File: src/rtl/alu_arbiter.sv
// Round-robin arbiter sharing one combinational ALU between two requesters.
// Operands are registered toward the ALU; result and flags are captured into a held, tagged response.
module alu_arbiter #(
    parameter int WIDTH   = 32,
    parameter int SEL_W   = 4,
    parameter int MAX_SEL = 5
) (
    input  logic             clk,
    input  logic             rst,
    input  logic             req0_valid,
    output logic             req0_ready,
    input  logic [WIDTH-1:0] req0_A,
    input  logic [WIDTH-1:0] req0_B,
    input  logic [SEL_W-1:0] req0_sel,
    input  logic             req0_Cin,
    input  logic             req1_valid,
    output logic             req1_ready,
    input  logic [WIDTH-1:0] req1_A,
    input  logic [WIDTH-1:0] req1_B,
    input  logic [SEL_W-1:0] req1_sel,
    input  logic             req1_Cin,
    output logic [WIDTH-1:0] alu_A,
    output logic [WIDTH-1:0] alu_B,
    output logic [SEL_W-1:0] alu_sel,
    output logic             alu_Cin,
    input  logic [WIDTH-1:0] alu_Y,
    input  logic             alu_Cout,
    input  logic             alu_Negative,
    input  logic             alu_Zero,
    input  logic             alu_Overflow,
    output logic             rsp_valid,
    input  logic             rsp_ready,
    output logic             rsp_id,
    output logic [WIDTH-1:0] rsp_Y,
    output logic [3:0]       rsp_flags,
    output logic             rsp_err,
    output logic             busy
);

    typedef enum logic [1:0] {IDLE, EXEC, HOLD} state_t;

    typedef struct packed {
        logic [WIDTH-1:0] a;
        logic [WIDTH-1:0] b;
        logic [SEL_W-1:0] sel;
        logic             cin;
    } op_t;

    localparam logic [SEL_W-1:0] MAX_SEL_V = SEL_W'(MAX_SEL);

    state_t         state, state_nxt;
    logic [1:0]     req_valid;
    op_t    [1:0]   req_op;
    logic           grant;
    logic           last_grant;
    logic           op_id;
    logic           handshake;
    logic           illegal;

    assign req_valid = {req1_valid, req0_valid};
    assign req_op[0] = {req0_A, req0_B, req0_sel, req0_Cin};
    assign req_op[1] = {req1_A, req1_B, req1_sel, req1_Cin};

    // A tie goes to the port that did not win last; a lone requester always wins.
    always_comb begin
        grant = req_valid[1];
        if (&req_valid)
            grant = ~last_grant;
    end

    assign handshake = (state == IDLE) && req_valid[grant];
    assign illegal   = alu_sel > MAX_SEL_V;

    always_ff @(posedge clk or posedge rst) begin
        if (rst)
            state <= IDLE;
        else
            state <= state_nxt;
    end

    always_comb begin
        state_nxt = state;
        case (state)
            IDLE:    if (handshake) state_nxt = EXEC;
            EXEC:    state_nxt = HOLD;
            HOLD:    if (rsp_ready) state_nxt = IDLE;
            default: state_nxt = IDLE;
        endcase
    end

    always_comb begin
        req0_ready = (state == IDLE) && req0_valid && !grant;
        req1_ready = (state == IDLE) && req1_valid &&  grant;
        busy       = (state != IDLE);
    end

    always_ff @(posedge clk or posedge rst) begin
        if (rst) begin
            alu_A      <= '0;
            alu_B      <= '0;
            alu_sel    <= '0;
            alu_Cin    <= 1'b0;
            op_id      <= 1'b0;
            last_grant <= 1'b1;
            rsp_valid  <= 1'b0;
            rsp_id     <= 1'b0;
            rsp_Y      <= '0;
            rsp_flags  <= '0;
            rsp_err    <= 1'b0;
        end else begin
            if (handshake) begin
                {alu_A, alu_B, alu_sel, alu_Cin} <= req_op[grant];
                op_id      <= grant;
                last_grant <= grant;
            end
            // The ALU is combinational, so its outputs are valid the cycle after the operands land.
            if (state == EXEC) begin
                rsp_valid <= 1'b1;
                rsp_id    <= op_id;
                rsp_err   <= illegal;
                rsp_Y     <= illegal ? '0 : alu_Y;
                rsp_flags <= illegal ? 4'b0000
                                     : {alu_Cout, alu_Negative, alu_Zero, alu_Overflow};
            end else if (state == HOLD && rsp_ready) begin
                rsp_valid <= 1'b0;
            end
        end
    end

endmodule

File: config.mk
export PLATFORM = ihp-sg13g2
export DESIGN_NAME = alu_arbiter
export DESIGN_NICKNAME = d
export VERILOG_FILES = /design/src/rtl/alu_arbiter.sv
export SDC_FILE = /design/constraint.sdc
export NUM_CORES = 1
export LEC_CHECK = 0
export BUFFER_PORTS_ARGS = -buffer_cell sg13g2_buf_2
export CAP_MARGIN = 40
export CORE_MARGIN = 25
export CORE_UTILIZATION = 35
export DETAILED_ROUTE_END_ITERATION = 16
export PLACE_DENSITY = 0.67
export SLEW_MARGIN = 25
export SYNTH_ARGS = -nofsm -noshare
export SYNTH_HDL_FRONTEND = slang
export SYNTH_SLANG_ARGS = --single-unit
File: constraint.sdc
create_clock -name clk -period 3.45 [get_ports clk]
set_clock_uncertainty 0.05 [all_clocks]
set_input_delay 0.5175 -clock clk [delete_from_list [all_inputs] [get_ports clk]]
set_output_delay 0.5175 -clock clk [all_outputs]
set_load 0.01 [all_outputs]
==> flow_summary.yaml, run 1 <==
run_status:
  status: "finished with violations"
  violations: "max-fanout violations"
global_routing:
  gr-usage-metal2_pct: 20.2
  grt_max_degree: 17
  metal3_usage_pct: 13.7
  top_usage_layer: "Metal2"
  grt_pass1_vias: 6101
  grtUsagemetal4_pct: 0
  grt-ovfl-total: 0
  grt_pass1_wl_um: 44800
  antenna_found_initial: 0
  track_usage_pct: 8.30
worst_setup_path:
  path_common_cell: "buf_1"
  startpoint_type: "flop"
  rr_startpoint: "state[1]"
  cp_slowest_cell: "buf_1"
  crit_fanout: 8
  crit_path_end_kind: "flop"
  critical_path_class: "reg2reg"
  max_stage_delay_ns: 0.23
  arrival_ns: 1.91
  worstPathCellList: "nor2_2, buf_1, buf_1, buf_1, buf_1, buf_1, nand4_1, nand3_1"
  cp-startpoint: "state[1]"
  worstPathRequired_ns: 3.57
clock_network:
  cts-root-buf: "buf_8"
  clk_latency_ns: 0.30
  cts_hold_repair.buffers: 0
  post-cts-setup-buffers: 0
  cts_buffers: 17
  ctsHtreeMaxLevel: 4
  cts_resized: 0
  cts_max_path_buffers: 2
  numClockSinks: 112
  path_clk_slew_ns: 0.03
  cts_tree: "built"
detailed_routing:
  dr.pass1.iters: 4
  vias: 5766
  vias_per_cell: 5.98
  drc: 0
  drt_iter0_drc: 402
  metal4_length_um: 559
  avgRoutedWirePerCell_um: 32.5
  drt_wl_total_um: 31300
  ant_nets: 0
  wl_metal3_um: 14600
  wl_metal2_um: 16200
sta:
  drv_fanout: 1
  finalHoldViolCount: 0
  fin_crit_sh_pct: 51.8
  maxSlewHeadroom_pct: 87.0
  maxSlewViolCount: 0
  worst_slew_pin_slew_ns: 0.327
  min_period_ns: 1.79
  rsz0062_at_grt: "no"
  setup_viol: 0
  timing.final.ws_setup_ns: 1.66
  fmax_mhz: 560
  final.setup.tns_ns: 0
synth:
  syn_nets: 799
  ys_types: 24
  syn_area_sq_um: 10300
  yosysWarningCount: 1
  synthCells: 620
  syn_area_per_cell_sq_um: 16.7
  yosysSeqAreaShare_pct: 53.1
  synth-seq-cells: 112
place:
  placedCellCount: 948
  place_congestion: 0.609
  place_hpwl_um: 26600
  post_dp_cell_area_sq_um: 12900
  numPortBuffers: 289
  place_ws_ns: 1.57
floorplanning:
  core_sq_um: 29100
  io-pin-count: 290
  taps: 0
  die_w_um: 222
  initial_utilization_pct: 35.4
  rows: 45
  dieArea_sq_um: 49200
  die_h_um: 222
layout:
  finalNetCount: 1146
  mostFrequentLayoutCells: "289 x buf_2, 112 x dfrbpq_1, 109 x buf_1"
  final_area_sq_um: 13700
  drive_gt1_share_pct: 32.1
  layout_commonest_cell: "buf_2"
  n_antenna_cell: 0
  area_growth_pct: 32.5
  nFillCells: 1784
  final-instance-count-excl-fill: 965
min_path:
  hold_class: "reg2reg"
  hold_path.startpoint: "rsp_Y[21]"
power:
  leakage_nw: 1050
  power.density_nw_per_um2: 410
  ir_drop_mv: 4.19
job:
  drv_cap: 0
-- flip-flops by register name, summed over array words and instances (netlist names) --
register,flops
alu_A,32
state,2
rsp_id,1
last_grant,1
rsp_err,1
alu_B,32
rsp_valid,1
op_id,1
alu_Cin,1
alu_sel,4
rsp_flags,4
rsp_Y,32
-- final timing paths --
path                            slack (ns)  depth (start not counted)         to
worst max-delay path                  1.66                          8   alu_A[4]
worst min-delay path                  0.23                          2  rsp_Y[21]
worst max register to register        1.66                          8   alu_A[4]
worst min register to register        0.23                          2  rsp_Y[21]
max in group asynchronous             2.03                          5  rsp_Y[26]
min in group asynchronous             0.59                          2   alu_B[1]
-- synthesized netlist by cell type --
| cell | n | area [sq um] |
|---|---|---|
| dfrbpq_1 | 112 | 5490 |
| o21ai_1 | 107 | 971 |
| nand4_1 | 86 | 936 |
| inv_1 | 65 | 354 |
| nand3_1 | 43 | 390 |
| nand2_1 | 39 | 283 |
| buf_2 | 28 | 254 |
| and2_1 | 27 | 245 |
| a221oi_1 | 26 | 377 |
| a22oi_1 | 26 | 282 |
| buf_1 | 24 | 174 |
| buf_8 | 13 | 307 |
| nand2b_1 | 6 | 54.4 |
| buf_4 | 5 | 72.6 |
| inv_4 | 3 | 32.7 |
| a21oi_1 | 2 | 18.1 |
| a21o_1 | 1 | 12.7 |
| and3_1 | 1 | 12.7 |
| mux2_1 | 1 | 18.1 |
| nand3b_1 | 1 | 12.7 |
| nor2_1 | 1 | 7.26 |
| nor2_2 | 1 | 10.9 |
| nor2b_1 | 1 | 9.07 |
| nor3_1 | 1 | 9.07 |
-- final cells by class --
class,instances,area (sq um),area share (%)
multi-input cells,370,3650,26.7
inverters,68,386,2.82
repair buffers,398,3410,24.9
flip-flops and latches,112,5490,40.1
clock buffers,17,749,5.48
-- critical path, delay by kind of cell, from the launching register on --
family	cells	cell delay [ns]
buffers and inverters	5	0.94
AND/OR/NAND/NOR	3	0.45
flip-flops	1	0.21
-- per-layer routing --
| layer | vias up | share of wire, % |
|---|---|---|
| Metal5 | - | 0 |
| Metal4 | 0 | 1.8 |
| Metal3 | 110 | 47 |
| Metal2 | 2650 | 52 |
| Metal1 | 3006 | - |
-- power by group --
| group | total (W) | switching [W] | internal (W) |
|---|---|---|---|
| combinational | 0.00177 | 0.00106 | 0.000709 |
| sequential | 0.00279 | 0.000198 | 0.00259 |
| clock | 0.00105 | 0.000358 | 0.000694 |
-- per-stage QoR --
stage | power, W | utilization (%) | hold slack [ns]
floorplan | 0.00382 | - | 0.227
global placement | 0.00457 | 44.4 | 0.221
detailed placement | 0.00460 | 44.4 | 0.225
CTS | 0.00566 | 47.0 | 0.233
global route | 0.00593 | 47.0 | 0.242
finish | 0.00561 | 47.0 | 0.232
-- kinds of logic after synthesis --
group | count (synthesis) | share of synthesized area [%]
muxes | 1 | 0.176
DFF | 112 | 53.1
buffers and inverters | 138 | 11.6
and+or+nand+nor | 207 | 19.1
AOI/OAI and AO/OA | 162 | 16.1
Note: power is estimated with default switching activity, not from simulation.
==> run 2: changes to the inputs <==
--- a/config.mk
+++ b/config.mk
@@ -10,7 +10,7 @@
 export CORE_MARGIN = 25
 export CORE_UTILIZATION = 35
 export DETAILED_ROUTE_END_ITERATION = 16
-export PLACE_DENSITY = 0.67
+export PLACE_DENSITY = 0.69
 export SLEW_MARGIN = 25
 export SYNTH_ARGS = -nofsm -noshare
 export SYNTH_HDL_FRONTEND = slang
==> constraint.sdc (replaced) <==
create_clock -name clk -period 1.6 [get_ports clk]
set_clock_uncertainty 0.05 [all_clocks]
set_input_delay 0.24 -clock clk [delete_from_list [all_inputs] [get_ports clk]]
set_output_delay 0.24 -clock clk [all_outputs]
set_load 0.01 [all_outputs]
==> flow_summary.yaml, run 2 (synthesized netlist as in run 1, its figures left out) <==
run_status:
  status: "finished with violations"
  violations: "max-fanout violations"
detailed_routing:
  vias: 5878
  ant_nets: 0
  drt_iter0_drc: 402
  avgRoutedWirePerCell_um: 32.3
  drc: 0
  vias_per_cell: 5.94
  dr.pass1.iters: 4
  drt_wl_total_um: 32000
power:
  switchingPower_w: 0.00354
  ir_drop_mv: 10.3
  p_comb_share_pct: 32.3
  switching_share_pct: 28.8
  leakage_nw: 1030
  internal_power_w: 0.00873
  power.density_nw_per_um2: 878
  clockPowerShare_pct: 18.6
  pwr-share-seq_pct: 49.1
clock_network:
  ctsHtreeMaxLevel: 4
  path_clk_slew_ns: 0.03
  post-cts-setup-buffers: 0
  cts_tree: "built"
  numClockSinks: 112
  cts_resized: 0
  cts_buffers: 17
  clk_latency_ns: 0.30
  cts-root-buf: "buf_8"
  cts_hold_repair.buffers: 0
  cts_max_path_buffers: 2
place:
  post_dp_cell_area_sq_um: 13200
  place_ws_ns: 0.275
  place_congestion: 0.608
  place_hpwl_um: 26900
  numPortBuffers: 289
layout:
  area_growth_pct: 35.2
  drive_gt1_share_pct: 33.4
  mostFrequentLayoutCells: "301 x buf_2, 114 x buf_1, 112 x dfrbpq_1"
  nFillCells: 1767
  n_antenna_cell: 0
  final_area_sq_um: 14000
  finalNetCount: 1170
  utilization_pct: 47.9
  layout_commonest_cell: "buf_2"
  reg.largest.list: "alu_A (32), alu_B (32), rsp_Y (32)"
min_path:
  hold_class: "in2reg"
  hold_depth: 2
global_routing:
  grt_pass1_wl_um: 46100
  grt_max_degree: 17
  grt-ovfl-total: 0
  track_usage_pct: 8.48
  grt_pass1_vias: 6263
  antenna_found_initial: 0
floorplanning:
  initial_utilization_pct: 35.4
  dieArea_sq_um: 49200
  die_w_um: 222
  rows: 45
  core_sq_um: 29100
  taps: 0
  die_h_um: 222
  io-pin-count: 290
sta:
  min_period_ns: 1.47
  rsz0062_at_grt: "no"
  maxSlewViolCount: 0
  drv_fanout: 1
  worst_slew_pin_slew_ns: 0.265
  fin_crit_sh_pct: 91.7
  finalHoldViolCount: 0
  setup_viol: 0
  timing.final.ws_setup_ns: 0.133
  maxSlewHeadroom_pct: 89.4
  fmax_mhz: 682
  final.setup.tns_ns: 0
worst_setup_path:
  startpoint_type: "flop"
  crit_path_end_kind: "output pin"
  critical_path_class: "reg2out"
  worstPathRequired_ns: 1.31
  crit_fanout: 6
  arrival_ns: 1.18
  worst-r2r-cell-count: 6
job:
  drv_cap: 0
## run 2: changes by cell type in the layout (fill, tap and decap cells not counted)
cell,delta
inv_1,-1
buf_4,+3
buf_2,+12
buf_1,+5
buf_8,+4
inv_2,+1
## run 2: final timing paths
check	from	slack, ns	end
setup / recovery	state[1]	0.13	req0_ready
max in group asynchronous	rst	0.80	rsp_flags[2]
setup reg to reg	state[1]	0.26	alu_A[3]
hold / removal	rsp_ready	0.06	state[1]
min in group asynchronous	rst	0.17	state[0]
hold reg to reg	rsp_Y[15]	0.23	rsp_Y[15]
## run 2: per-stage QoR
step                total power (W)  instances  hold slack (ns)
floorplan                   0.00821        620            0.227
global placement            0.00997        972            0.222
detailed placement           0.0100        972            0.226
CTS                          0.0124        989           0.0331
global route                 0.0129        989           0.0330
finish                       0.0123        989           0.0562
## run 2: worst max-delay path, stage by stage, from the launching register on
cell      delay (ns)
dfrbpq_1        0.21
nor2_2          0.21
buf_1           0.19
and3_1          0.16
buf_2           0.10
## run 2: final cells by class
cell class	count	area [sq um]	area share, %
multi-input cells	370	3650	26.1
flip-flops and latches	112	5490	39.3
clock buffers	17	749	5.36
repair buffers	422	3700	26.5
inverters	68	388	2.78
## run 2: layer usage
layer	vias to the layer above	track usage (%)	wire, um
Metal1	3046	-	-
Metal2	2711	20.0	15900
Metal3	121	14.4	15100
Metal4	0	0.136	897
Metal5	-	0	0
## run 2: power groups by stage
| stage | logic [W] | registers (W) | clock network, W |
|---|---|---|---|
| floorplan | 0.00197 | 0.00624 | 0 |
| CTS | 0.00400 | 0.00603 | 0.00233 |
| global placement | 0.00394 | 0.00603 | 0 |
| global route | 0.00439 | 0.00612 | 0.00242 |
| finish | 0.00396 | 0.00601 | 0.00228 |
| detailed placement | 0.00400 | 0.00605 | 0 |
==> run 3: changes to the inputs <==
--- a/config.mk
+++ b/config.mk
@@ -8,9 +8,9 @@
 export BUFFER_PORTS_ARGS = -buffer_cell sg13g2_buf_2
 export CAP_MARGIN = 40
 export CORE_MARGIN = 25
-export CORE_UTILIZATION = 35
+export CORE_UTILIZATION = 44
 export DETAILED_ROUTE_END_ITERATION = 16
-export PLACE_DENSITY = 0.69
+export PLACE_DENSITY = 0.83
 export SLEW_MARGIN = 25
 export SYNTH_ARGS = -nofsm -noshare
 export SYNTH_HDL_FRONTEND = slang
==> flow_summary.yaml, run 3 (synthesized netlist as in run 1, its figures left out) <==
run_status:
  status: "finished with violations"
  violations: "max-fanout violations"
clock_network:
  cts_buffers: 17
  cts_tree: "built"
  clk_latency_ns: 0.29
  cts_resized: 0
  cts_max_path_buffers: 2
  ctsHtreeMaxLevel: 4
  post-cts-setup-buffers: 0
  numClockSinks: 112
  cts-root-buf: "buf_8"
  cts_hold_repair.buffers: 0
  path_clk_slew_ns: 0.03
floorplanning:
  taps: 0
  die_h_um: 203
  die_w_um: 203
  dieArea_sq_um: 41300
  initial_utilization_pct: 44.8
  io-pin-count: 290
  rows: 40
  core_sq_um: 23100
layout:
  nFillCells: 1216
  area_growth_pct: 35.7
  utilization_pct: 60.7
  final-instance-count-excl-fill: 997
  drive_gt1_share_pct: 32.6
  seq_area_sq_um: 5490
  multiInputGateArea_sq_um: 3650
  reg.largest.list: "alu_A (32), alu_B (32), rsp_Y (32)"
  layout_commonest_cell: "buf_2"
  n_antenna_cell: 0
  mostFrequentLayoutCells: "296 x buf_2, 127 x buf_1, 112 x dfrbpq_1"
  finalNetCount: 1178
place:
  place_hpwl_um: 26400
  place_congestion: 0.601
  numPortBuffers: 289
  placedCellCount: 980
detailed_routing:
  drc: 0
  dr.pass1.iters: 5
  wl_metal3_um: 13600
  vias: 6088
  ant_nets: 0
  avgRoutedWirePerCell_um: 31.1
  wl_metal2_um: 16200
  vias_per_cell: 6.11
  drt_iter0_drc: 499
  metal4_length_um: 1290
  drt_wl_total_um: 31000
global_routing:
  grt_pass1_wl_um: 45800
  track_usage_pct: 9.77
  antenna_found_initial: 0
  grt_max_degree: 17
  grt_pass1_vias: 6236
  grt-ovfl-total: 0
sta:
  maxSlewViolCount: 0
  maxSlewHeadroom_pct: 87.5
  setup_viol: 0
  finalHoldViolCount: 0
  worst_slew_pin_slew_ns: 0.314
  min_period_ns: 1.47
  final.setup.tns_ns: 0
  fin_crit_sh_pct: 92.0
  drv_fanout: 1
  fmax_mhz: 679
  rsz0062_at_grt: "no"
worst_setup_path:
  crit_fanout: 8
  arrival_ns: 1.18
  rr_startpoint: "state[1]"
  cp-startpoint: "state[1]"
  startpoint_type: "flop"
  crit_path_end_kind: "output pin"
  critical_path_class: "reg2out"
  worstPathRequired_ns: 1.31
power:
  leakage_nw: 667
  power.density_nw_per_um2: 876
  ir_drop_mv: 12.7
job:
  drv_cap: 0
min_path:
  hold_class: "in2reg"
  hold_path.startpoint: "rsp_ready"
## run 3: path summary, 6_finish.rpt
check / depth (start not counted) / endpoint / slack, ns
worst max-delay path: 5 / req0_ready / 0.13
worst min-delay path: 2 / state[1] / 0.06
worst max register to register: 5 / rsp_Y[1] / 0.25
worst min register to register: 2 / rsp_Y[24] / 0.23
max in group asynchronous: 4 / rsp_Y[15] / 0.84
min in group asynchronous: 2 / rsp_valid / 0.16
## run 3: routing by layer
layer,GRT usage (%),share of wire (%)
Metal3,15.3,44
Metal2,24.5,52
Metal5,0,0.032
Metal4,0.275,4.2
## run 3: where the power goes
part           switching (W)  internal (W)
Sequential          0.000423       0.00560
Combinational        0.00232       0.00167
Clock               0.000781       0.00150
## run 3: worst max-delay path, stage by stage (launching register included)
cell,delay (ns)
dfrbpq_1,0.20
nor2_2,0.14
buf_2,0.17
buf_2,0.14
and3_1,0.15
buf_2,0.10
## run 3: stage by stage
step | setup WS, ns | hold slack (ns) | area, sq um | total power, W
3_5_place_dp | 0.225 | 0.226 | 13300 | 0.0101
4_1_cts | 0.0466 | 0.0264 | 14000 | 0.0124
3_3_place_gp | 0.300 | 0.221 | 13300 | 0.00993
6_report | 0.127 | 0.0634 | 14000 | 0.0123
2_1_floorplan | 0.121 | 0.227 | 10300 | 0.00821
5_1_grt | 0.0107 | 0.0444 | 14000 | 0.0129
## run 3: layout make-up
cell class / instances / share of cell area (%)
Clock buffer: 17 / 5.34
Timing Repair Buffer: 430 / 26.7
Inverter: 68 / 2.77
Sequential cell: 112 / 39.1
Multi-Input combinational cell: 370 / 26.0
